[src/rtl/app_hw_gpio_bridge.sv]
// ---------------------------------------------------------------------------
// app_hw_gpio_bridge
//
// Parametrised OPB register-bus bridge between a generic hardware input
// vector and a generic hardware output vector.
//
// It provides:
//   - a multi-flop synchroniser on every hardware input;
//   - a loopback output mode (inputs mirrored onto outputs, wrapping modulo
//     NUM_IN) or a register-driven output mode;
//   - sticky per-bit edge flags (rise/fall enable, write-1-to-clear) that
//     feed a level interrupt;
//   - a saturating event counter on one selectable channel.
//
// Ports:
//   OPB_CLK   in   1        clock for all logic
//   OPB_RST   in   1        synchronous, active-high reset
//   OPB_DI    in   32       bus write data
//   OPB_DO    out  32       bus read data, registered, held between reads
//   OPB_ADDR  in   32       byte address, only [4:2] decoded
//   APP_RE    in   1        one-cycle read strobe
//   APP_WE    in   1        one-cycle write strobe (wins over APP_RE)
//   HW_IN     in   NUM_IN   asynchronous hardware inputs
//   HW_OUT    out  NUM_OUT  registered hardware outputs
//   APP_IRQ   out  1        level interrupt, IRQ_EN & |EDGE_STAT, registered
//
// Register map (word offsets):
//   0x00 CTRL      bit0 MODE, bit1 IRQ_EN, [12:8] CNT_SEL
//   0x04 OUT_REG   [NUM_OUT-1:0]
//   0x08 IN_RAW    synchronised inputs (RO)
//   0x0C EDGE_STAT sticky edge flags (W1C)
//   0x10 RISE_EN
//   0x14 FALL_EN
//   0x18 EVT_CNT   event counter (RO, any write clears)
//   0x1C VERSION   {8'h02, NUM_IN, NUM_OUT, SYNC_STAGES}
// ---------------------------------------------------------------------------
module app_hw_gpio_bridge #(
    parameter int NUM_IN      = 9,
    parameter int NUM_OUT     = 17,
    parameter int SYNC_STAGES = 2,
    parameter int CNT_WIDTH   = 16
) (
    input  logic               OPB_CLK,
    input  logic               OPB_RST,
    input  logic [31:0]        OPB_DI,
    output logic [31:0]        OPB_DO,
    input  logic [31:0]        OPB_ADDR,
    input  logic               APP_RE,
    input  logic               APP_WE,
    input  logic [NUM_IN-1:0]  HW_IN,
    output logic [NUM_OUT-1:0] HW_OUT,
    output logic               APP_IRQ
);

    localparam logic [2:0] ADDR_CTRL    = 3'd0;
    localparam logic [2:0] ADDR_OUT_REG = 3'd1;
    localparam logic [2:0] ADDR_IN_RAW  = 3'd2;
    localparam logic [2:0] ADDR_EDGE    = 3'd3;
    localparam logic [2:0] ADDR_RISE_EN = 3'd4;
    localparam logic [2:0] ADDR_FALL_EN = 3'd5;
    localparam logic [2:0] ADDR_EVT_CNT = 3'd6;
    localparam logic [2:0] ADDR_VERSION = 3'd7;

    localparam logic [31:0] VERSION_WORD =
        {8'h02, 8'(NUM_IN), 8'(NUM_OUT), 8'(SYNC_STAGES)};

    // Widened so CNT_SEL (0..31) can be compared against NUM_IN (up to 32).
    localparam logic [5:0] NUM_IN_W = 6'(NUM_IN);

    // ------------------------------------------------------------------
    // State
    // ------------------------------------------------------------------
    logic [SYNC_STAGES-1:0][NUM_IN-1:0] sync_q, sync_d;
    logic [NUM_IN-1:0]    in_d_q, in_d_d;
    logic                 mode_q, mode_d;
    logic                 irq_en_q, irq_en_d;
    logic [4:0]           cnt_sel_q, cnt_sel_d;
    logic [NUM_OUT-1:0]   out_reg_q, out_reg_d;
    logic [NUM_IN-1:0]    edge_stat_q, edge_stat_d;
    logic [NUM_IN-1:0]    rise_en_q, rise_en_d;
    logic [NUM_IN-1:0]    fall_en_q, fall_en_d;
    logic [CNT_WIDTH-1:0] evt_cnt_q, evt_cnt_d;
    logic [NUM_OUT-1:0]   hw_out_q, hw_out_d;
    logic [31:0]          opb_do_q, opb_do_d;
    logic                 irq_q, irq_d;

    // ------------------------------------------------------------------
    // Combinational helpers
    // ------------------------------------------------------------------
    logic [NUM_IN-1:0]  in_s;
    logic [NUM_OUT-1:0] loop_vec;
    logic [NUM_IN-1:0]  rise, fall, evt;
    logic [31:0]        evt_pad;
    logic               cnt_hit;
    logic [2:0]         reg_sel;
    logic               wr_en, rd_en;
    logic [31:0]        rdata;
    logic [NUM_IN-1:0]  w1c_mask;

    // Address bits outside [4:2] and write-data bits beyond the register
    // widths are intentionally ignored.
    logic unused_bus_bits;
    assign unused_bus_bits = ^{OPB_ADDR[31:5], OPB_ADDR[1:0], OPB_DI};

    assign in_s = sync_q[SYNC_STAGES-1];

    // Loopback wiring: output k mirrors synchronised input (k mod NUM_IN).
    generate
        for (genvar gi = 0; gi < NUM_OUT; gi++) begin : g_loop
            assign loop_vec[gi] = in_s[gi % NUM_IN];
        end
    endgenerate

    always_comb begin
        // Bus decode; a simultaneous write suppresses the read.
        reg_sel = OPB_ADDR[4:2];
        wr_en   = APP_WE;
        rd_en   = APP_RE & ~APP_WE;

        // Synchroniser shift and the extra delay flop used for edge detect.
        sync_d = {sync_q[SYNC_STAGES-2:0], HW_IN};
        in_d_d = in_s;

        rise = in_s & ~in_d_q;
        fall = ~in_s & in_d_q;
        evt  = (rise & rise_en_q) | (fall & fall_en_q);

        // Register defaults: hold.
        mode_d    = mode_q;
        irq_en_d  = irq_en_q;
        cnt_sel_d = cnt_sel_q;
        out_reg_d = out_reg_q;
        rise_en_d = rise_en_q;
        fall_en_d = fall_en_q;

        if (wr_en) begin
            case (reg_sel)
                ADDR_CTRL: begin
                    mode_d    = OPB_DI[0];
                    irq_en_d  = OPB_DI[1];
                    cnt_sel_d = OPB_DI[12:8];
                end
                ADDR_OUT_REG: out_reg_d = OPB_DI[NUM_OUT-1:0];
                ADDR_RISE_EN: rise_en_d = OPB_DI[NUM_IN-1:0];
                ADDR_FALL_EN: fall_en_d = OPB_DI[NUM_IN-1:0];
                default: ;
            endcase
        end

        // Sticky flags: a new edge in the same cycle as its clear keeps
        // the flag set, so no event is ever lost.
        w1c_mask    = (wr_en && reg_sel == ADDR_EDGE) ? OPB_DI[NUM_IN-1:0] : '0;
        edge_stat_d = (edge_stat_q & ~w1c_mask) | evt;

        // Event counter: zero-padded so an out-of-range CNT_SEL never hits.
        evt_pad = 32'(evt);
        cnt_hit = ({1'b0, cnt_sel_q} < NUM_IN_W) && evt_pad[cnt_sel_q];
        if (wr_en && reg_sel == ADDR_EVT_CNT) begin
            evt_cnt_d = '0;
        end else if (cnt_hit && evt_cnt_q != {CNT_WIDTH{1'b1}}) begin
            evt_cnt_d = evt_cnt_q + 1'b1;
        end else begin
            evt_cnt_d = evt_cnt_q;
        end

        hw_out_d = mode_q ? out_reg_q : loop_vec;
        irq_d    = irq_en_q & (|edge_stat_q);

        // Read mux; unused bits read as zero.
        case (reg_sel)
            ADDR_CTRL:    rdata = {19'b0, cnt_sel_q, 6'b0, irq_en_q, mode_q};
            ADDR_OUT_REG: rdata = 32'(out_reg_q);
            ADDR_IN_RAW:  rdata = 32'(in_s);
            ADDR_EDGE:    rdata = 32'(edge_stat_q);
            ADDR_RISE_EN: rdata = 32'(rise_en_q);
            ADDR_FALL_EN: rdata = 32'(fall_en_q);
            ADDR_EVT_CNT: rdata = 32'(evt_cnt_q);
            ADDR_VERSION: rdata = VERSION_WORD;
            default:      rdata = '0;
        endcase
        opb_do_d = rd_en ? rdata : opb_do_q;
    end

    // ------------------------------------------------------------------
    // Registers
    // ------------------------------------------------------------------
    always_ff @(posedge OPB_CLK) begin
        if (OPB_RST) begin
            sync_q      <= '0;
            in_d_q      <= '0;
            mode_q      <= 1'b0;
            irq_en_q    <= 1'b0;
            cnt_sel_q   <= '0;
            out_reg_q   <= '0;
            edge_stat_q <= '0;
            rise_en_q   <= '0;
            fall_en_q   <= '0;
            evt_cnt_q   <= '0;
            hw_out_q    <= '0;
            opb_do_q    <= '0;
            irq_q       <= 1'b0;
        end else begin
            sync_q      <= sync_d;
            in_d_q      <= in_d_d;
            mode_q      <= mode_d;
            irq_en_q    <= irq_en_d;
            cnt_sel_q   <= cnt_sel_d;
            out_reg_q   <= out_reg_d;
            edge_stat_q <= edge_stat_d;
            rise_en_q   <= rise_en_d;
            fall_en_q   <= fall_en_d;
            evt_cnt_q   <= evt_cnt_d;
            hw_out_q    <= hw_out_d;
            opb_do_q    <= opb_do_d;
            irq_q       <= irq_d;
        end
    end

    assign OPB_DO  = opb_do_q;
    assign HW_OUT  = hw_out_q;
    assign APP_IRQ = irq_q;

endmodule

[config.mk]
export PLATFORM = ihp-sg13g2
export DESIGN_NAME = app_hw_gpio_bridge
export DESIGN_NICKNAME = d
export VERILOG_FILES = /design/src/rtl/app_hw_gpio_bridge.sv
export SDC_FILE = /design/constraint.sdc
export NUM_CORES = 1
export LEC_CHECK = 0
export BUFFER_PORTS_ARGS = -buffer_cell sg13g2_buf_2
export CAP_MARGIN = 25
export CORE_UTILIZATION = 35
export CTS_CLUSTER_DIAMETER = 60
export DETAILED_ROUTE_END_ITERATION = 8
export GPL_ROUTABILITY_DRIVEN = 0
export MAX_ROUTING_LAYER = Metal4
export PLACE_DENSITY = 0.52
export SLEW_MARGIN = 20
export SYNTH_ARGS = -nofsm -noshare
export SYNTH_HDL_FRONTEND = slang
export SYNTH_SLANG_ARGS = --single-unit
[constraint.sdc]
create_clock -name OPB_CLK -period 1.9 [get_ports OPB_CLK]
set_input_delay 0.57 -clock OPB_CLK [delete_from_list [all_inputs] [get_ports OPB_CLK]]
set_output_delay 0.57 -clock OPB_CLK [all_outputs]
set_load 0.005 [all_outputs]
# After elaboration in Yosys (flattened, before gate mapping)
# Cells that the tools add are included.
dict set report totals {
  reg_bits 144
  in_bits 77
  wordCells 54
}
dict set report classes {
  addsub 1
  magnitude_cmp 2
  n_eq_ne 8
  muxes 5
  n_bitwise 13
  reduce_logical 11
}
# cell n
set op_table {}
lappend op_table {{$pmux W32 S8} 1}
lappend op_table {{$and A9 B9 Y9} 5}
lappend op_table {{$not A9 Y9} 3}
lappend op_table {{$or A9 B9 Y9} 2}
lappend op_table {{$mux W17} 1}
lappend op_table {{$add A16 B1 Y16 const B} 1}
lappend op_table {{$ne A16 B16 Y1 const B} 1}
lappend op_table {{$eq A3 B3 Y1 const B} 4}
lappend op_table {{$mux W9} 1}
lappend op_table {{$reduce_or A9 Y1} 1}
lappend op_table {{$reduce_and A2 Y1} 4}
lappend op_table {{$eq A3 B2 Y1 const B} 2}
lappend op_table {{$lt A5 B6 Y1 const B} 1}
lappend op_table {{$bmux W1 S5} 1}
lappend op_table {{$lt A5 B4 Y1 const B} 1}
lappend op_table {{$logic_and A1 B1 Y1} 4}
lappend op_table {{$eq A3 B1 Y1 const B} 1}
lappend op_table {{$logic_not A3 Y1} 1}
lappend op_table {{$and A1 B1 Y1} 2}
lappend op_table {{$reduce_or A2 Y1} 1}
lappend op_table {{$mux W1} 1}
lappend op_table {{$not A1 Y1} 1}

# Longest topological paths before layout
# Gate-level depths: netlist of the first run.
dict set report logic_depth {
  word_depth 8
  ltp_mapped 9
  depth_no_buf 6
}

# Least setup slack after synthesis of the first run
# OpenSTA, ideal clock, no wires.
dict set report synth_path {
  path_kind {input -> register}
  from {input port OPB_ADDR[2]}
  to {register opb_do_q[12] (netlist: OPB_DO[12])}
  t_arrival_ns 1.326
  setup_slack_ns 0.449
  cell_stages 6
  path_buffers 3
  cell_sequence {buf_2 > buf_2 > buf_1 > mux2_1 > a221oi_1 > nor3_1}
}
dict set report synth_via {
  elab_chain_cells 2
}
# element line
set synth_rtl {}
lappend synth_rtl {{from (decl)} 47} ;# input logic [31:0] OPB_ADDR,
lappend synth_rtl {{$eq A3 B3 Y1 (tied with other cells)} 170} ;# case (reg_sel)
lappend synth_rtl {{$pmux W32 S8 *} 170}
lappend synth_rtl {{to (signal assigned)} 214} ;# opb_do_q <= opb_do_d;
lappend synth_rtl {{to (decl)} 84} ;# logic [31:0] opb_do_q, opb_do_d;
# Every way passes the cells marked *; elsewhere a longest branch is shown, timed or not. The select of a mux whose other input is x is not followed.
# A chain may end at the register's enable or synchronous reset.

# Worst setup path in the final report of the first run
dict set report layout_path {
  from {register cnt_sel_q[0]}
  to {register evt_cnt_q[14]}
}
dict set report layout_via {
  elab_chain_cells 4
}
# element line
set layout_rtl {}
lappend layout_rtl {{from (decl)} 77} ;# logic [4:0] cnt_sel_q, cnt_sel_d;
lappend layout_rtl {{from (signal assigned)} 207} ;# cnt_sel_q <= cnt_sel_d;
lappend layout_rtl {{$bmux W1 S5} 157} ;# cnt_hit = ({1'b0, cnt_sel_q} < NUM_IN_W) && evt_pad[cnt_sel_q];
lappend layout_rtl {{$mux W1 (implied by the code)} 157}
lappend layout_rtl {{$logic_and A1 B1 Y1 *} 157}
lappend layout_rtl {{$logic_and A1 B1 Y1 *} 160} ;# end else if (cnt_hit && evt_cnt_q != {CNT_WIDTH{1'b1}}) begin
lappend layout_rtl {{to (signal assigned)} 212} ;# evt_cnt_q <= evt_cnt_d;
lappend layout_rtl {{to (decl)} 82} ;# logic [CNT_WIDTH-1:0] evt_cnt_q, evt_cnt_d;
# Marked as above.

==> impl_results.html, run 1 <==
<table>
<tr><th>Metric</th><th>Value</th></tr>
<tr><th colspan="2">Status</th></tr>
<tr><td>Result of the run</td><td>finished, violations left</td></tr>
<tr><td>Failing checks</td><td>max-fanout violations</td></tr>
<tr><th colspan="2">Power and ir drop</th></tr>
<tr><td>Largest voltage drop on the vdd net</td><td>about 0.011 V</td></tr>
<tr><td>Share of power burned in combinational logic</td><td>0.040</td></tr>
<tr><td>Part of the total power dissipated in the clock network</td><td>0.459</td></tr>
<tr><td>Power share of the sequential group</td><td>0.501</td></tr>
<tr><td>Net Switching</td><td>between 1000 and 1500 uW</td></tr>
<tr><td>Cell-internal power</td><td>approximately 6400 uW</td></tr>
<tr><td>Post-layout power</td><td>7620 uW</td></tr>
<tr><td>Sw frac</td><td>0.1598</td></tr>
<tr><td>Static Leakage</td><td>roughly 1.2 uW</td></tr>
<tr><td>PwrDens</td><td>~500 nW/um2</td></tr>
<tr><th colspan="2">Clocking</th></tr>
<tr><td>Cts bufs inserted</td><td>between 40 and 50</td></tr>
<tr><td>Clock tree from TritonCTS</td><td>done</td></tr>
<tr><td># clock sinks</td><td>130</td></tr>
<tr><td>H-tree depth reported by CTS</td><td>5</td></tr>
<tr><td>Worst-skew pair later-pin latency</td><td>approximately 0.37 ns</td></tr>
<tr><td>CTS root buffer</td><td>sg13g2_buf_8</td></tr>
<tr><td>CTS Buffer Depth</td><td>3</td></tr>
<tr><td>Resized Gates After CTS</td><td>0</td></tr>
<tr><td>Clock Pin Slew Worst Setup and Hold Paths</td><td>0.03 ns</td></tr>
<tr><th colspan="2">Finish</th></tr>
<tr><td>Area of combinational cells with multiple inputs</td><td>approximately 4700 um2</td></tr>
<tr><td>Antenna fix cells</td><td>0</td></tr>
<tr><td>Area of all placed cells without fillers</td><td>roughly 15000 um2</td></tr>
<tr><td>Post-layout instance count excluding filler cells</td><td>965</td></tr>
<tr><td>Filler cell count</td><td>~2000</td></tr>
<tr><td>Final design utilization</td><td>0.4574</td></tr>
<tr><td>Final-stage net count</td><td>roughly 1000</td></tr>
<tr><td>Layout-stage area growth over the synthesis result</td><td>26.76%</td></tr>
<tr><td>Fraction of layout cells with a size suffix above 1</td><td>0.1378</td></tr>
<tr><td>Most frequent cells in the layout</td><td>sg13g2_nand2_1 (146), sg13g2_dfrbpq_1 (130), sg13g2_tiehi (130)</td></tr>
<tr><td>Most common cell after layout, fill and taps aside</td><td>sg13g2_nand2_1</td></tr>
<tr><td>Seq. cell area</td><td>6369 um2</td></tr>
<tr><th colspan="2">Worst setup path</th></tr>
<tr><td>Origin of the critical flop-to-flop path</td><td>cnt_sel_q[0]</td></tr>
<tr><td>Setup crit end</td><td>evt_cnt_q[14]</td></tr>
<tr><td>CP required</td><td>roughly 2.1 ns</td></tr>
<tr><td>Worst Setup Start Kind</td><td>flip-flop</td></tr>
<tr><td>Worst reg2reg endpoint</td><td>evt_cnt_q[14]</td></tr>
<tr><td>Worst reg2reg path depth</td><td>8</td></tr>
<tr><td>Crit Path Class</td><td>reg2reg</td></tr>
<tr><td>Worst Setup SP</td><td>cnt_sel_q[0]</td></tr>
<tr><td>Register-to-register setup slack</td><td>about 0.31 ns</td></tr>
<tr><td>Type of element capturing the critical path</td><td>flip-flop</td></tr>
<tr><td>CP Max Fanout</td><td>8</td></tr>
<tr><td>Data arrival time of the critical path</td><td>around 1.8 ns</td></tr>
<tr><th colspan="2">Placement</th></tr>
<tr><td>Input/output buffers</td><td>69</td></tr>
<tr><td>DP Area</td><td>13300 um2</td></tr>
<tr><td>Cell count after placement</td><td>approximately 900</td></tr>
<tr><td>Post-detail-place hpwl</td><td>20.42 mm</td></tr>
<tr><th colspan="2">Logic synthesis</th></tr>
<tr><td>Register bit total from synthesis</td><td>130</td></tr>
<tr><td>Top-area cell type share of the netlist area</td><td>0.5446</td></tr>
<tr><td>Largest cells by area after synthesis</td><td>sg13g2_dfrbpq_1 (54%), sg13g2_nand2_1 (9.1%), sg13g2_a21oi_1 (7.4%)</td></tr>
<tr><td>Total standard cell area after synthesis</td><td>between 10000 and 15000 um2</td></tr>
<tr><td>Dominant combinational cell family by area after synthesis</td><td>simple AND/OR/NAND/NOR gates</td></tr>
<tr><td>Post-Syn Instances</td><td>between 600 and 700</td></tr>
<tr><td>Cell type contributing the most total cell area after synthesis</td><td>sg13g2_dfrbpq_1</td></tr>
<tr><td>Multiplexer share of the synthesized area</td><td>0.04376</td></tr>
<tr><td>Sequential fraction of the synthesis area</td><td>0.5446</td></tr>
<tr><td>Fraction of the mapped netlist area in simple logic gates</td><td>0.2332</td></tr>
<tr><td>Fraction of the mapped netlist area in compound gates</td><td>0.1229</td></tr>
<tr><td>Xor-xnor portion of the synthesized cell area</td><td>0</td></tr>
<tr><td>Ys Warns</td><td>1</td></tr>
<tr><td>Avg Cell Area, Syn</td><td>around 17 um2</td></tr>
<tr><td>Number of distinct standard cells referenced by the synthesized netlist</td><td>35</td></tr>
<tr><th colspan="2">STA</th></tr>
<tr><td>Final period demand of the worst path</td><td>1.589 ns</td></tr>
<tr><td>Share of the clock period used by the worst path after layout</td><td>0.8365</td></tr>
<tr><td>Final Hold Violating Endpoints</td><td>0</td></tr>
<tr><td>Relative slew slack</td><td>0.8672</td></tr>
<tr><td>Worst clock skew</td><td>between 0.01 and 0.015 ns</td></tr>
<tr><td>Highest clock rate</td><td>629.2 MHz</td></tr>
<tr><td>Aggregate negative setup slack</td><td>0 ns</td></tr>
<tr><td>RSZ-0062 raised after global routing</td><td>no</td></tr>
<tr><td>Worst Max-Slew Pin Slew</td><td>between 0.3 and 0.4 ns</td></tr>
<tr><td>Final Setup Violations</td><td>0</td></tr>
<tr><td>Number of max-fanout violations in the final report</td><td>1</td></tr>
<tr><td>Final Max Tran Viols</td><td>0</td></tr>
<tr><th colspan="2">Die</th></tr>
<tr><td>Placement row count</td><td>47</td></tr>
<tr><td>DIE WIDTH</td><td>217.8 um</td></tr>
<tr><td>Die height</td><td>about 220 um</td></tr>
<tr><td>Core area</td><td>~32000 um2</td></tr>
<tr><td>Tap cell count</td><td>0</td></tr>
<tr><td>Die Footprint</td><td>approximately 47000 um2</td></tr>
<tr><td>Count of pins on the block boundary</td><td>about 130</td></tr>
<tr><td>Starting utilization of the core area</td><td>0.3609</td></tr>
<tr><th colspan="2">Routing</th></tr>
<tr><td>Wl on Metal2</td><td>~13 mm</td></tr>
<tr><td>Wirelength per Cell</td><td>26.83 um</td></tr>
<tr><td>Vias</td><td>between 5000 and 6000</td></tr>
<tr><td>Residual DRC</td><td>0</td></tr>
<tr><td>Metal4 wire length</td><td>around 800 um</td></tr>
<tr><td>Metal3 Wirelength</td><td>between 10 and 15 mm</td></tr>
<tr><td>Detailed-route vias per instance</td><td>about 5.7</td></tr>
<tr><td>Wire length reported by the detailed router</td><td>25.89 mm</td></tr>
<tr><td>Post-route antenna net violation count</td><td>0</td></tr>
<tr><td>First-pass iteration count of the detailed router</td><td>4</td></tr>
<tr><td>Iteration-0 DRC count of the detailed router</td><td>approximately 300</td></tr>
<tr><th colspan="2">GRT</th></tr>
<tr><td>First-pass GRT wire length</td><td>just over 40 mm</td></tr>
<tr><td>Vias in the first global route</td><td>5711</td></tr>
<tr><td>Overflow left after global routing</td><td>0</td></tr>
<tr><td>Pin count of the biggest net entering global routing</td><td>17</td></tr>
<tr><td>All-layer global routing usage</td><td>0.1042</td></tr>
<tr><td>Number of antenna violations at the first check in global routing</td><td>0</td></tr>
<tr><th colspan="2">Worst hold path</th></tr>
<tr><td>Type of the tightest min-delay check</td><td>reg2reg</td></tr>
<tr><th colspan="2">Job</th></tr>
<tr><td>Max capacitance violation total</td><td>0</td></tr>
</table>
[worst min path at each step]
stage                           from        end  cells after the start
after floorplan            sync_d[9]  in_d_d[0]                      1
after global placement    sync_d[13]  in_d_d[4]                      1
after detailed placement  sync_d[15]  in_d_d[6]                      1
after CTS                 sync_d[14]  in_d_d[5]                      1
after global routing      sync_d[14]  in_d_d[5]                      1
final                     sync_d[14]  in_d_d[5]                      1
[state kept, by name (all words and copies together) (netlist names), 16 cells and up]
| register | count |
|---|---|
| HW_OUT | 17 |
| OPB_DO | 18 |
| evt_cnt_q | 16 |
| out_reg_q | 17 |
[kinds of logic (layout without fill, tap and decap cells)]
| logic type | after synthesis | count (layout) |
|---|---|---|
| AND/OR/NAND/NOR | 321 | 321 |
| AO/OA/AOI/OAI | 143 | 143 |
| flip-flops | 130 | 130 |
| buffers and inverters | 71 | 201 |
| multiplexers | 27 | 27 |
| other | 2 | 143 |
[timing repair]
action	4_1_cts	5_1_grt
setup endpoints to repair	0	5
setup buffers	0	1
hold buffers	0	0
[final cells by class]
cell class / instances / area share
flip-flops and latches: 130 / 0.4296
multi-input cells: 491 / 0.3154
tie cells: 143 / 0.07001
clock inverters: 2 / 0.0007344
clock buffers: 49 / 0.1015
repair buffers: 138 / 0.07809
inverters: 12 / 0.004651
[routing by layer]
layer,GRT usage,part of all wire,up-vias
Metal1,-,-,2857
Metal2,0.1833,0.51,2507
Metal3,0.1236,0.46,135
Metal4,0,0.030,0
Metal5,-,0,-
[cells in the mapped netlist]
library cell / number
sg13g2_or2_1: 1
sg13g2_or3_1: 1
sg13g2_and2_1: 19
sg13g2_buf_8: 2
sg13g2_nand3_1: 19
sg13g2_tiehi: 1
sg13g2_nor2_1: 38
sg13g2_and4_1: 7
sg13g2_nor3_1: 11
sg13g2_tielo: 1
sg13g2_mux2_1: 25
sg13g2_inv_1: 10
sg13g2_nor2b_1: 35
sg13g2_buf_4: 2
sg13g2_buf_2: 8
sg13g2_nand4_1: 2
sg13g2_nand2_1: 146
sg13g2_or4_1: 1
sg13g2_a22oi_1: 9
sg13g2_nor4_1: 3
sg13g2_buf_1: 45
sg13g2_o21ai_1: 14
sg13g2_nand2b_1: 14
sg13g2_nand3b_1: 16
sg13g2_a21o_1: 7
sg13g2_nor3_2: 2
sg13g2_dfrbpq_1: 130
sg13g2_a221oi_1: 18
sg13g2_a21oi_1: 95
sg13g2_buf_16: 2
sg13g2_and3_1: 5
sg13g2_mux4_1: 1
sg13g2_nor2_2: 1
sg13g2_inv_2: 2
sg13g2_mux2_2: 1
[power by group through the flow]
stage	clock network (uW)	registers [uW]	logic, uW
final	3490	3820	304
after global routing	3680	3830	342
after CTS	3530	3820	300
after detailed placement	0	3850	299
after global placement	0	3850	296
after floorplan	0	3840	195
[worst max-delay path, stage by stage, from the launching register on]
cell and delay (ns):
sg13g2_dfrbpq_1 0.32, sg13g2_nand2b_1 0.13, sg13g2_a21oi_1 0.05, sg13g2_nor4_1 0.29, sg13g2_a221oi_1 0.14, sg13g2_buf_2 0.15, sg13g2_buf_1 0.11, sg13g2_and3_1 0.10
sg13g2_a221oi_1 0.15
[metrics by stage]
stage | setup WS [ns] | hold slack, ns
after global placement | 0.09702 | 0.2476
after floorplan | 0.4486 | 0.2464
after detailed placement | 0.1095 | 0.2478
final | 0.3106 | 0.2520
after global routing | 0.1554 | 0.2629
after CTS | 0.09867 | 0.2544
Power figures use the tool's default switching activity.
==> run 2: changes to the inputs <==
- clock period: 1.9 -> 1.6 ns (I/O delays scaled with it)
==> run 2 against run 1 <==
- design area up 1.5%
- count of clock-buffer cells in the layout unchanged
- first-iteration DRC count up 25%
- wire length up 2.3%
- clock power up 19%
- worst setup slack worse by 0.16 ns
- the run still ends with max-fanout violations unresolved
- power up 19%
- clock skew down 0.0017 ns
- sequential share of layout area down 0.63 points
- critical path depth unchanged
- non-clock buffer count up 25
- sequential power up 19%
==> impl_results.html, run 2 (synthesis results as in run 1) <==
<table>
<tr><th>Metric</th><th>Value</th></tr>
<tr><th colspan="2">Power and ir drop</th></tr>
<tr><td>Largest voltage drop on the vdd net</td><td>0.01709 V (+51%)</td></tr>
<tr><td>PwrDens</td><td>603.8 nW/um2 (+17%)</td></tr>
<tr><td>Static Leakage</td><td>1.154 uW (-1.4%)</td></tr>
<tr><th colspan="2">Die</th></tr>
<tr><td>Core area</td><td>32410 um2 (unchanged)</td></tr>
<tr><td>Starting utilization of the core area</td><td>0.3609 (unchanged)</td></tr>
<tr><td>DIE WIDTH</td><td>217.8 um (unchanged)</td></tr>
<tr><td>Die height</td><td>217.8 um (unchanged)</td></tr>
<tr><td>Die Footprint</td><td>47430 um2 (unchanged)</td></tr>
<tr><td>Count of pins on the block boundary</td><td>127 (unchanged)</td></tr>
<tr><td>Tap cell count</td><td>0 (unchanged)</td></tr>
<tr><td>Placement row count</td><td>47 (unchanged)</td></tr>
<tr><th colspan="2">Worst setup path</th></tr>
<tr><td>Worst reg2reg path depth</td><td>8 (unchanged)</td></tr>
<tr><td>Worst Setup Start Kind</td><td>flip-flop</td></tr>
<tr><td>Register-to-register setup slack</td><td>0.15 ns (-0.16 ns)</td></tr>
<tr><td>Type of element capturing the critical path</td><td>flip-flop</td></tr>
<tr><td>Data arrival time of the critical path</td><td>1.71 ns (-0.10 ns)</td></tr>
<tr><td>Origin of the critical flop-to-flop path</td><td>cnt_sel_q[0]</td></tr>
<tr><td>Crit Path Class</td><td>reg2reg</td></tr>
<tr><td>CP Max Fanout</td><td>6 (-2)</td></tr>
<tr><td>CP required</td><td>1.85 ns (-0.27 ns)</td></tr>
<tr><td>Worst reg2reg endpoint</td><td>evt_cnt_q[10]</td></tr>
<tr><th colspan="2">GRT</th></tr>
<tr><td>Overflow left after global routing</td><td>0 (unchanged)</td></tr>
<tr><td>Fraction of Metal4 tracks used by global routing</td><td>0.001666 (+0.001666)</td></tr>
<tr><td>Metal3 global-route usage</td><td>0.1215 (-0.002154)</td></tr>
<tr><td>Vias in the first global route</td><td>5767 (+0.98%)</td></tr>
<tr><td>Pin count of the biggest net entering global routing</td><td>17 (unchanged)</td></tr>
<tr><td>Highest-utilization routing layer at the global route stage</td><td>Metal2</td></tr>
<tr><td>First-pass GRT wire length</td><td>40.43 mm (+0.34%)</td></tr>
<tr><td>Number of antenna violations at the first check in global routing</td><td>0 (unchanged)</td></tr>
<tr><td>All-layer global routing usage</td><td>0.1051 (+0.0008724)</td></tr>
<tr><td>Metal2 global-route usage</td><td>0.1873 (+0.003980)</td></tr>
<tr><th colspan="2">Worst hold path</th></tr>
<tr><td>Start point of the worst min-delay path</td><td>sync_d[11]</td></tr>
<tr><td>Hold path depth</td><td>1 (unchanged)</td></tr>
<tr><td>Type of the tightest min-delay check</td><td>reg2reg</td></tr>
<tr><td>WHS Endpoint</td><td>in_d_d[2]</td></tr>
<tr><th colspan="2">Job</th></tr>
<tr><td>Max capacitance violation total</td><td>0 (unchanged)</td></tr>
<tr><th colspan="2">STA</th></tr>
<tr><td>Final Hold Slack</td><td>0.2540 ns (+0.001983 ns)</td></tr>
<tr><td>Number of max-fanout violations in the final report</td><td>1 (unchanged)</td></tr>
<tr><td>RSZ-0062 raised after global routing</td><td>no</td></tr>
<tr><td>Final Setup Violations</td><td>0 (unchanged)</td></tr>
<tr><td>Share of the clock period used by the worst path after layout</td><td>0.9076 (+0.07106)</td></tr>
<tr><td>Relative slew slack</td><td>0.8703 (+0.003062)</td></tr>
<tr><td>Final Hold Violating Endpoints</td><td>0 (unchanged)</td></tr>
<tr><td>Highest clock rate</td><td>688.7 MHz (+9.5%)</td></tr>
<tr><td>Aggregate negative setup slack</td><td>0 ns (unchanged)</td></tr>
<tr><td>Final Max Tran Viols</td><td>0 (unchanged)</td></tr>
<tr><td>Worst Max-Slew Pin Slew</td><td>0.3253 ns (-0.007679 ns)</td></tr>
<tr><td>Worst clock skew</td><td>0.009320 ns (-0.001710 ns)</td></tr>
<tr><td>Final period demand of the worst path</td><td>1.452 ns (-0.1373 ns)</td></tr>
<tr><th colspan="2">Clocking</th></tr>
<tr><td>H-tree depth reported by CTS</td><td>5 (unchanged)</td></tr>
<tr><td>Cts bufs inserted</td><td>49 (unchanged)</td></tr>
<tr><td># clock sinks</td><td>130 (unchanged)</td></tr>
<tr><td>CTS Buffer Depth</td><td>3 (unchanged)</td></tr>
<tr><td>CTS root buffer</td><td>sg13g2_buf_8</td></tr>
<tr><td>Hold buffer count at CTS</td><td>0 (unchanged)</td></tr>
<tr><td>Clock tree from TritonCTS</td><td>done</td></tr>
<tr><td>Clock Pin Slew Worst Setup and Hold Paths</td><td>0.02 ns (about the same)</td></tr>
<tr><td>Worst-skew pair later-pin latency</td><td>0.37 ns (about the same)</td></tr>
<tr><th colspan="2">Finish</th></tr>
<tr><td>Final design utilization</td><td>0.4643 (+0.006831)</td></tr>
<tr><td>Most common cell after layout, fill and taps aside</td><td>sg13g2_nand2_1</td></tr>
<tr><td>Most frequent cells in the layout</td><td>sg13g2_nand2_1 (146), sg13g2_dfrbpq_1 (130), sg13g2_tiehi (130)</td></tr>
<tr><td>Final-stage net count</td><td>1067 (+2.4%)</td></tr>
<tr><td>Layout-stage area growth over the synthesis result</td><td>28.66%</td></tr>
<tr><td>Fraction of layout cells with a size suffix above 1</td><td>0.1424 (+0.004600)</td></tr>
<tr><td>Filler cell count</td><td>1984 (+0.61%)</td></tr>
<tr><td>Antenna fix cells</td><td>0 (unchanged)</td></tr>
<tr><td>Area of all placed cells without fillers</td><td>15050 um2 (+1.5%)</td></tr>
<tr><td>Seq. cell area</td><td>6369 um2 (unchanged)</td></tr>
<tr><td>Flip-flop count of the largest register after layout</td><td>18 (unchanged)</td></tr>
<tr><td>Area of combinational cells with multiple inputs</td><td>4681 um2 (+0.12%)</td></tr>
<tr><th colspan="2">Routing</th></tr>
<tr><td>Detailed-route vias per instance</td><td>5.541 (-2.8%)</td></tr>
<tr><td>Vias</td><td>5486 (-0.24%)</td></tr>
<tr><td>Post-route antenna net violation count</td><td>0 (unchanged)</td></tr>
<tr><td>Wirelength per Cell</td><td>26.76 um (-0.27%)</td></tr>
<tr><td>Wire length reported by the detailed router</td><td>26.49 mm (+2.3%)</td></tr>
<tr><td>First-pass iteration count of the detailed router</td><td>4 (unchanged)</td></tr>
<tr><td>Residual DRC</td><td>0 (unchanged)</td></tr>
<tr><td>Iteration-0 DRC count of the detailed router</td><td>376 (+25%)</td></tr>
<tr><th colspan="2">Placement</th></tr>
<tr><td>Input/output buffers</td><td>69 (unchanged)</td></tr>
<tr><td>Post-detail-place hpwl</td><td>21.02 mm (+3.0%)</td></tr>
<tr><td>DP Area</td><td>13520 um2 (+1.6%)</td></tr>
<tr><th colspan="2">Status</th></tr>
<tr><td>Failing checks</td><td>max-fanout violations</td></tr>
<tr><td>Result of the run</td><td>finished, violations left</td></tr>
</table>
## run 2: through the flow
stage               setup WS (ns)  cells  total power [uW]
global placement          0.08830    938              4935
finish                     0.1479    990              9084
CTS                       0.09792    989              9121
floorplan                  0.2386    835              4788
global route            0.0002303    990              9348
detailed placement        0.05993    938              4941
## run 2: critical path, cell delays in order, from the launching register on
cell and delay, ns:
sg13g2_dfrbpq_1 0.24, sg13g2_or3_1 0.17, sg13g2_a21o_1 0.11, sg13g2_a21o_1 0.15, sg13g2_a221oi_1 0.11, sg13g2_buf_4 0.15, sg13g2_buf_1 0.13, sg13g2_nand3_1 0.12
sg13g2_mux2_1 0.15
## run 2: worst max-delay path by stage
stage | startpoint | to | slack [ns] | cells past startpoint
after detailed placement | OPB_ADDR[2] | OPB_DO[10] | 0.06 | 6
after CTS | cnt_sel_q[0] | evt_cnt_q[4] | 0.1 | 8
after global placement | OPB_ADDR[2] | OPB_DO[12] | 0.09 | 6
after floorplan | OPB_ADDR[2] | OPB_DO[12] | 0.24 | 6
after global routing | in_d_d[0] | evt_cnt_q[10] | 0.0002 | 8
final | cnt_sel_q[0] | evt_cnt_q[10] | 0.15 | 8
## run 2: what timing repair did
item	in CTS	in global routing
gates resized for setup	0	2
setup endpoints to repair	0	7
setup buffers	0	1
## run 2: layer usage
| metal | routed length [um] | share of wire |
|---|---|---|
| Metal2 | 13850 | 0.52 |
| Metal3 | 11920 | 0.45 |
| Metal4 | 729 | 0.028 |
| Metal5 | 0 | 0 |
## run 2: where the power goes
group / switching, uW / internal (uW) / total, uW
clock: 1200 / 2960 / 4170
combinational: 235 / 148 / 383
sequential: 32.0 / 4500 / 4530
## run 2: area by class of cell
class / count / share of cell area
Tie cell: 143 / 0.06898
Clock buffer: 49 / 0.09998
Multi-Input combinational cell: 491 / 0.3111
Sequential cell: 130 / 0.4233
Inverter: 12 / 0.004583
Timing Repair Buffer: 163 / 0.09129
Clock inverter: 2 / 0.0007236
==> run 3: changes to the inputs <==
- ABC_AREA: not set -> 1
==> run 3 against run 2 <==
- final cell count grew 1.2%
- synthesized cell count increased by 1.9%
- synthesized area fell by 4.3%
- largest power group unchanged
- the flow still finishes with violations (max-fanout violations)
- largest cell class unchanged
- clock power barely moved
==> impl_results.html, run 3 <==
<table>
<tr><th>Metric</th><th>Value</th></tr>
<tr><th colspan="2">Routing</th></tr>
<tr><td>Post-route antenna net violation count</td><td>0 (unchanged)</td></tr>
<tr><td>Vias</td><td>5307 (-3.3%)</td></tr>
<tr><td>Wirelength per Cell</td><td>25.41 um (-5.1%)</td></tr>
<tr><td>Wire length reported by the detailed router</td><td>25.46 mm (-3.9%)</td></tr>
<tr><td>Detailed-route vias per instance</td><td>5.296 (-4.4%)</td></tr>
<tr><td>First-pass iteration count of the detailed router</td><td>5 (+1)</td></tr>
<tr><td>Metal4 wire length</td><td>530 um (-27%)</td></tr>
<tr><td>Metal3 Wirelength</td><td>12.06 mm (+1.2%)</td></tr>
<tr><td>Iteration-0 DRC count of the detailed router</td><td>292 (-22%)</td></tr>
<tr><td>Wl on Metal2</td><td>12.86 mm (-7.1%)</td></tr>
<tr><td>Residual DRC</td><td>0 (unchanged)</td></tr>
<tr><th colspan="2">Logic synthesis</th></tr>
<tr><td>Avg Cell Area, Syn</td><td>15.83 um2 (-6.0%)</td></tr>
<tr><td>Cell type contributing the most total cell area after synthesis</td><td>sg13g2_dfrbpq_1</td></tr>
<tr><td>Top-area cell type share of the netlist area</td><td>0.5689 (+0.02429)</td></tr>
<tr><td>Register bit total from synthesis</td><td>130 (unchanged)</td></tr>
<tr><td>Most numerous cell in the Yosys netlist</td><td>sg13g2_dfrbpq_1</td></tr>
<tr><td>Number of distinct standard cells referenced by the synthesized netlist</td><td>28 (-20%)</td></tr>
<tr><td>Post-Syn Instances</td><td>707 (+1.9%)</td></tr>
<tr><td>Largest cells by area after synthesis</td><td>sg13g2_dfrbpq_1 (57%), sg13g2_a21oi_1 (8.2%), sg13g2_o21ai_1 (6.4%)</td></tr>
<tr><td>Top cells by count, synth</td><td>sg13g2_dfrbpq_1 (130), sg13g2_a21oi_1 (101), sg13g2_inv_1 (87), sg13g2_nand2_1 (84), sg13g2_o21ai_1 (79)</td></tr>
<tr><td>Total standard cell area after synthesis</td><td>11190 um2 (-4.3%)</td></tr>
<tr><td>Ys Warns</td><td>1 (unchanged)</td></tr>
<tr><td>Leading register cell type out of synthesis</td><td>sg13g2_dfrbpq_1</td></tr>
<tr><td>Sequential fraction of the synthesis area</td><td>0.5689 (+0.02429)</td></tr>
<tr><th colspan="2">Clocking</th></tr>
<tr><td>Resized Gates After CTS</td><td>0 (unchanged)</td></tr>
<tr><td># clock sinks</td><td>130 (unchanged)</td></tr>
<tr><td>H-tree depth reported by CTS</td><td>5 (unchanged)</td></tr>
<tr><td>Hold buffer count at CTS</td><td>0 (unchanged)</td></tr>
<tr><td>Clock tree from TritonCTS</td><td>done</td></tr>
<tr><td>Worst-skew pair later-pin latency</td><td>0.37 ns (about the same)</td></tr>
<tr><td>Clock Pin Slew Worst Setup and Hold Paths</td><td>0.02 ns (about the same)</td></tr>
<tr><td>CTS root buffer</td><td>sg13g2_buf_8</td></tr>
<tr><td>CTS Buffer Depth</td><td>3 (unchanged)</td></tr>
<tr><td>Buffers inserted during post-CTS setup optimization</td><td>0 (unchanged)</td></tr>
<tr><td>Cts bufs inserted</td><td>49 (unchanged)</td></tr>
<tr><th colspan="2">Status</th></tr>
<tr><td>Result of the run</td><td>finished, violations left</td></tr>
<tr><td>Failing checks</td><td>max-fanout violations</td></tr>
<tr><th colspan="2">Power and ir drop</th></tr>
<tr><td>Largest voltage drop on the vdd net</td><td>0.007445 V (-56%)</td></tr>
<tr><td>Post-layout power</td><td>9160 uW (+0.83%)</td></tr>
<tr><td>PwrDens</td><td>625.4 nW/um2 (+3.6%)</td></tr>
<tr><td>Share of power burned in combinational logic</td><td>0.044 (+0.002)</td></tr>
<tr><td>Static Leakage</td><td>1.089 uW (-5.6%)</td></tr>
<tr><td>Part of the total power dissipated in the clock network</td><td>0.454 (-0.005)</td></tr>
<tr><td>Net Switching</td><td>1506 uW (+2.3%)</td></tr>
<tr><td>Sw frac</td><td>0.1644 (+0.002369)</td></tr>
<tr><td>Power share of the sequential group</td><td>0.501 (+0.002)</td></tr>
<tr><td>Cell-internal power</td><td>7653 uW (+0.55%)</td></tr>
<tr><th colspan="2">GRT</th></tr>
<tr><td>Vias in the first global route</td><td>5566 (-3.5%)</td></tr>
<tr><td>Number of antenna violations at the first check in global routing</td><td>0 (unchanged)</td></tr>
<tr><td>All-layer global routing usage</td><td>0.1052 (+0.0001623)</td></tr>
<tr><td>Pin count of the biggest net entering global routing</td><td>17 (unchanged)</td></tr>
<tr><td>Overflow left after global routing</td><td>0 (unchanged)</td></tr>
<tr><td>First-pass GRT wire length</td><td>38.52 mm (-4.7%)</td></tr>
<tr><th colspan="2">STA</th></tr>
<tr><td>Share of the clock period used by the worst path after layout</td><td>0.9366 (+0.02906)</td></tr>
<tr><td>Final Max Tran Viols</td><td>0 (unchanged)</td></tr>
<tr><td>Relative slew slack</td><td>0.9130 (+0.04277)</td></tr>
<tr><td>Highest clock rate</td><td>667.3 MHz (-3.1%)</td></tr>
<tr><td>Number of max-fanout violations in the final report</td><td>1 (unchanged)</td></tr>
<tr><td>Aggregate negative setup slack</td><td>0 ns (unchanged)</td></tr>
<tr><td>Worst clock skew</td><td>0.008666 ns (-0.0006532 ns)</td></tr>
<tr><td>Final Hold Violating Endpoints</td><td>0 (unchanged)</td></tr>
<tr><td>Worst Max-Slew Pin Slew</td><td>0.2181 ns (-0.1072 ns)</td></tr>
<tr><td>RSZ-0062 raised after global routing</td><td>yes</td></tr>
<tr><td>Final period demand of the worst path</td><td>1.499 ns (+0.04650 ns)</td></tr>
<tr><td>Final Setup Violations</td><td>0 (unchanged)</td></tr>
<tr><th colspan="2">Worst setup path</th></tr>
<tr><td>Crit Path Class</td><td>reg2reg</td></tr>
<tr><td>CP Max Fanout</td><td>6 (unchanged)</td></tr>
<tr><td>Origin of the critical flop-to-flop path</td><td>evt_cnt_q[2]</td></tr>
<tr><td>Type of element capturing the critical path</td><td>flip-flop</td></tr>
<tr><td>Data arrival time of the critical path</td><td>1.75 ns (+0.04 ns)</td></tr>
<tr><td>Worst Setup Start Kind</td><td>flip-flop</td></tr>
<tr><td>CP required</td><td>1.85 ns (about the same)</td></tr>
<tr><td>Worst Setup SP</td><td>evt_cnt_q[2]</td></tr>
<tr><th colspan="2">Die</th></tr>
<tr><td>Tap cell count</td><td>0 (unchanged)</td></tr>
<tr><td>Die Footprint</td><td>45730 um2 (-3.6%)</td></tr>
<tr><td>Placement row count</td><td>46 (-2.1%)</td></tr>
<tr><td>Starting utilization of the core area</td><td>0.3606 (about the same)</td></tr>
<tr><td>Die height</td><td>213.8 um (-1.8%)</td></tr>
<tr><td>Core area</td><td>31050 um2 (-4.2%)</td></tr>
<tr><td>Count of pins on the block boundary</td><td>127 (unchanged)</td></tr>
<tr><td>DIE WIDTH</td><td>213.8 um (-1.8%)</td></tr>
<tr><th colspan="2">Job</th></tr>
<tr><td>Max capacitance violation total</td><td>0 (unchanged)</td></tr>
<tr><th colspan="2">Finish</th></tr>
<tr><td>Layout-stage area growth over the synthesis result</td><td>30.83%</td></tr>
<tr><td>Antenna fix cells</td><td>0 (unchanged)</td></tr>
<tr><td>Most frequent cells in the layout</td><td>sg13g2_dfrbpq_1 (130), sg13g2_tiehi (130), sg13g2_a21oi_1 (101)</td></tr>
<tr><td>Fraction of layout cells with a size suffix above 1</td><td>0.1547 (+0.01227)</td></tr>
<tr><td>Area of all placed cells without fillers</td><td>14650 um2 (-2.7%)</td></tr>
<tr><td>Flip-flop count of the largest register after layout</td><td>18 (unchanged)</td></tr>
<tr><td>Filler cell count</td><td>1917 (-3.4%)</td></tr>
<tr><td>Seq. cell area</td><td>6369 um2 (unchanged)</td></tr>
<tr><td>Final-stage net count</td><td>1079 (+1.1%)</td></tr>
<tr><td>Area of combinational cells with multiple inputs</td><td>3935 um2 (-16%)</td></tr>
<tr><th colspan="2">Placement</th></tr>
<tr><td>DP Area</td><td>13120 um2 (-2.9%)</td></tr>
<tr><td>Post-detail-place hpwl</td><td>20.30 mm (-3.4%)</td></tr>
<tr><td>Input/output buffers</td><td>69 (unchanged)</td></tr>
<tr><th colspan="2">Worst hold path</th></tr>
<tr><td>Type of the tightest min-delay check</td><td>reg2reg</td></tr>
<tr><td>Start point of the worst min-delay path</td><td>sync_d[15]</td></tr>
</table>
-- run 3: final timing paths --
| check | endpoint | slack (ns) | cells past startpoint |
|---|---|---|---|
| setup / recovery | evt_cnt_q[11] | 0.10 | 11 |
| hold / removal | in_d_d[6] | 0.25 | 1 |
| setup reg to reg | evt_cnt_q[11] | 0.10 | 11 |
| hold reg to reg | in_d_d[6] | 0.25 | 1 |
-- run 3: power by group through the flow --
stage	clock (uW)	combinational (uW)	sequential, uW
finish	4160	405	4590
global route	4380	462	4600
CTS	4200	404	4600
detailed placement	0	401	4630
global placement	0	401	4630
floorplan	0	234	4610
-- run 3: critical path, stage by stage (launching register included) --
cell,delay (ns)
sg13g2_dfrbpq_1,0.22
sg13g2_inv_2,0.05
sg13g2_nor4_2,0.20
sg13g2_nand3_1,0.20
sg13g2_nor3_2,0.16
sg13g2_nand2_2,0.08
sg13g2_nor2_2,0.15
sg13g2_nor2_2,0.09
sg13g2_buf_2,0.11
sg13g2_nand2_2,0.04
sg13g2_nand2_2,0.04
sg13g2_nor2_2,0.05
-- run 3: metal layers --
layer	up-vias	GRT usage	part of all wire
Metal4	0	0	0.021
Metal5	-	-	0
Metal2	2337	0.1800	0.51
Metal1	2886	-	-
Metal3	84	0.1292	0.47
-- run 3: cell type report --
class | count | area share
clock buffer | 49 | 0.1027
clock inverter | 2 | 0.0007433
inverter | 90 | 0.03382
multi-input combinational | 437 | 0.2687
sequential | 130 | 0.4348
tie | 143 | 0.07086
timing repair buffer | 151 | 0.08833
-- run 3: kinds of logic (layout without fill, tap and decap cells) --
| group | count (synthesis) | in the layout | share of synthesized area |
|---|---|---|---|
| other cells | 2 | 143 | 0.001297 |
| buf+inv | 138 | 292 | 0.07893 |
| simple gates | 227 | 227 | 0.1716 |
| flops | 130 | 130 | 0.5689 |
| compound gates | 206 | 206 | 0.1740 |
| xor+xnor | 4 | 4 | 0.005187 |
-- run 3: metrics by stage --
| step | hold WS [ns] | instances | utilization | worst slack, ns |
|---|---|---|---|---|
| floorplan | 0.2464 | 848 | - | 0.1846 |
| global placement | 0.2473 | 951 | 0.4227 | 0.1205 |
| detailed placement | 0.2483 | 951 | 0.4227 | 0.1073 |
| CTS | 0.2245 | 1002 | 0.4715 | 0.1082 |
| global route | 0.2194 | 1002 | 0.4717 | -0.009334 |
| finish | 0.2548 | 1002 | 0.4717 | 0.1014 |
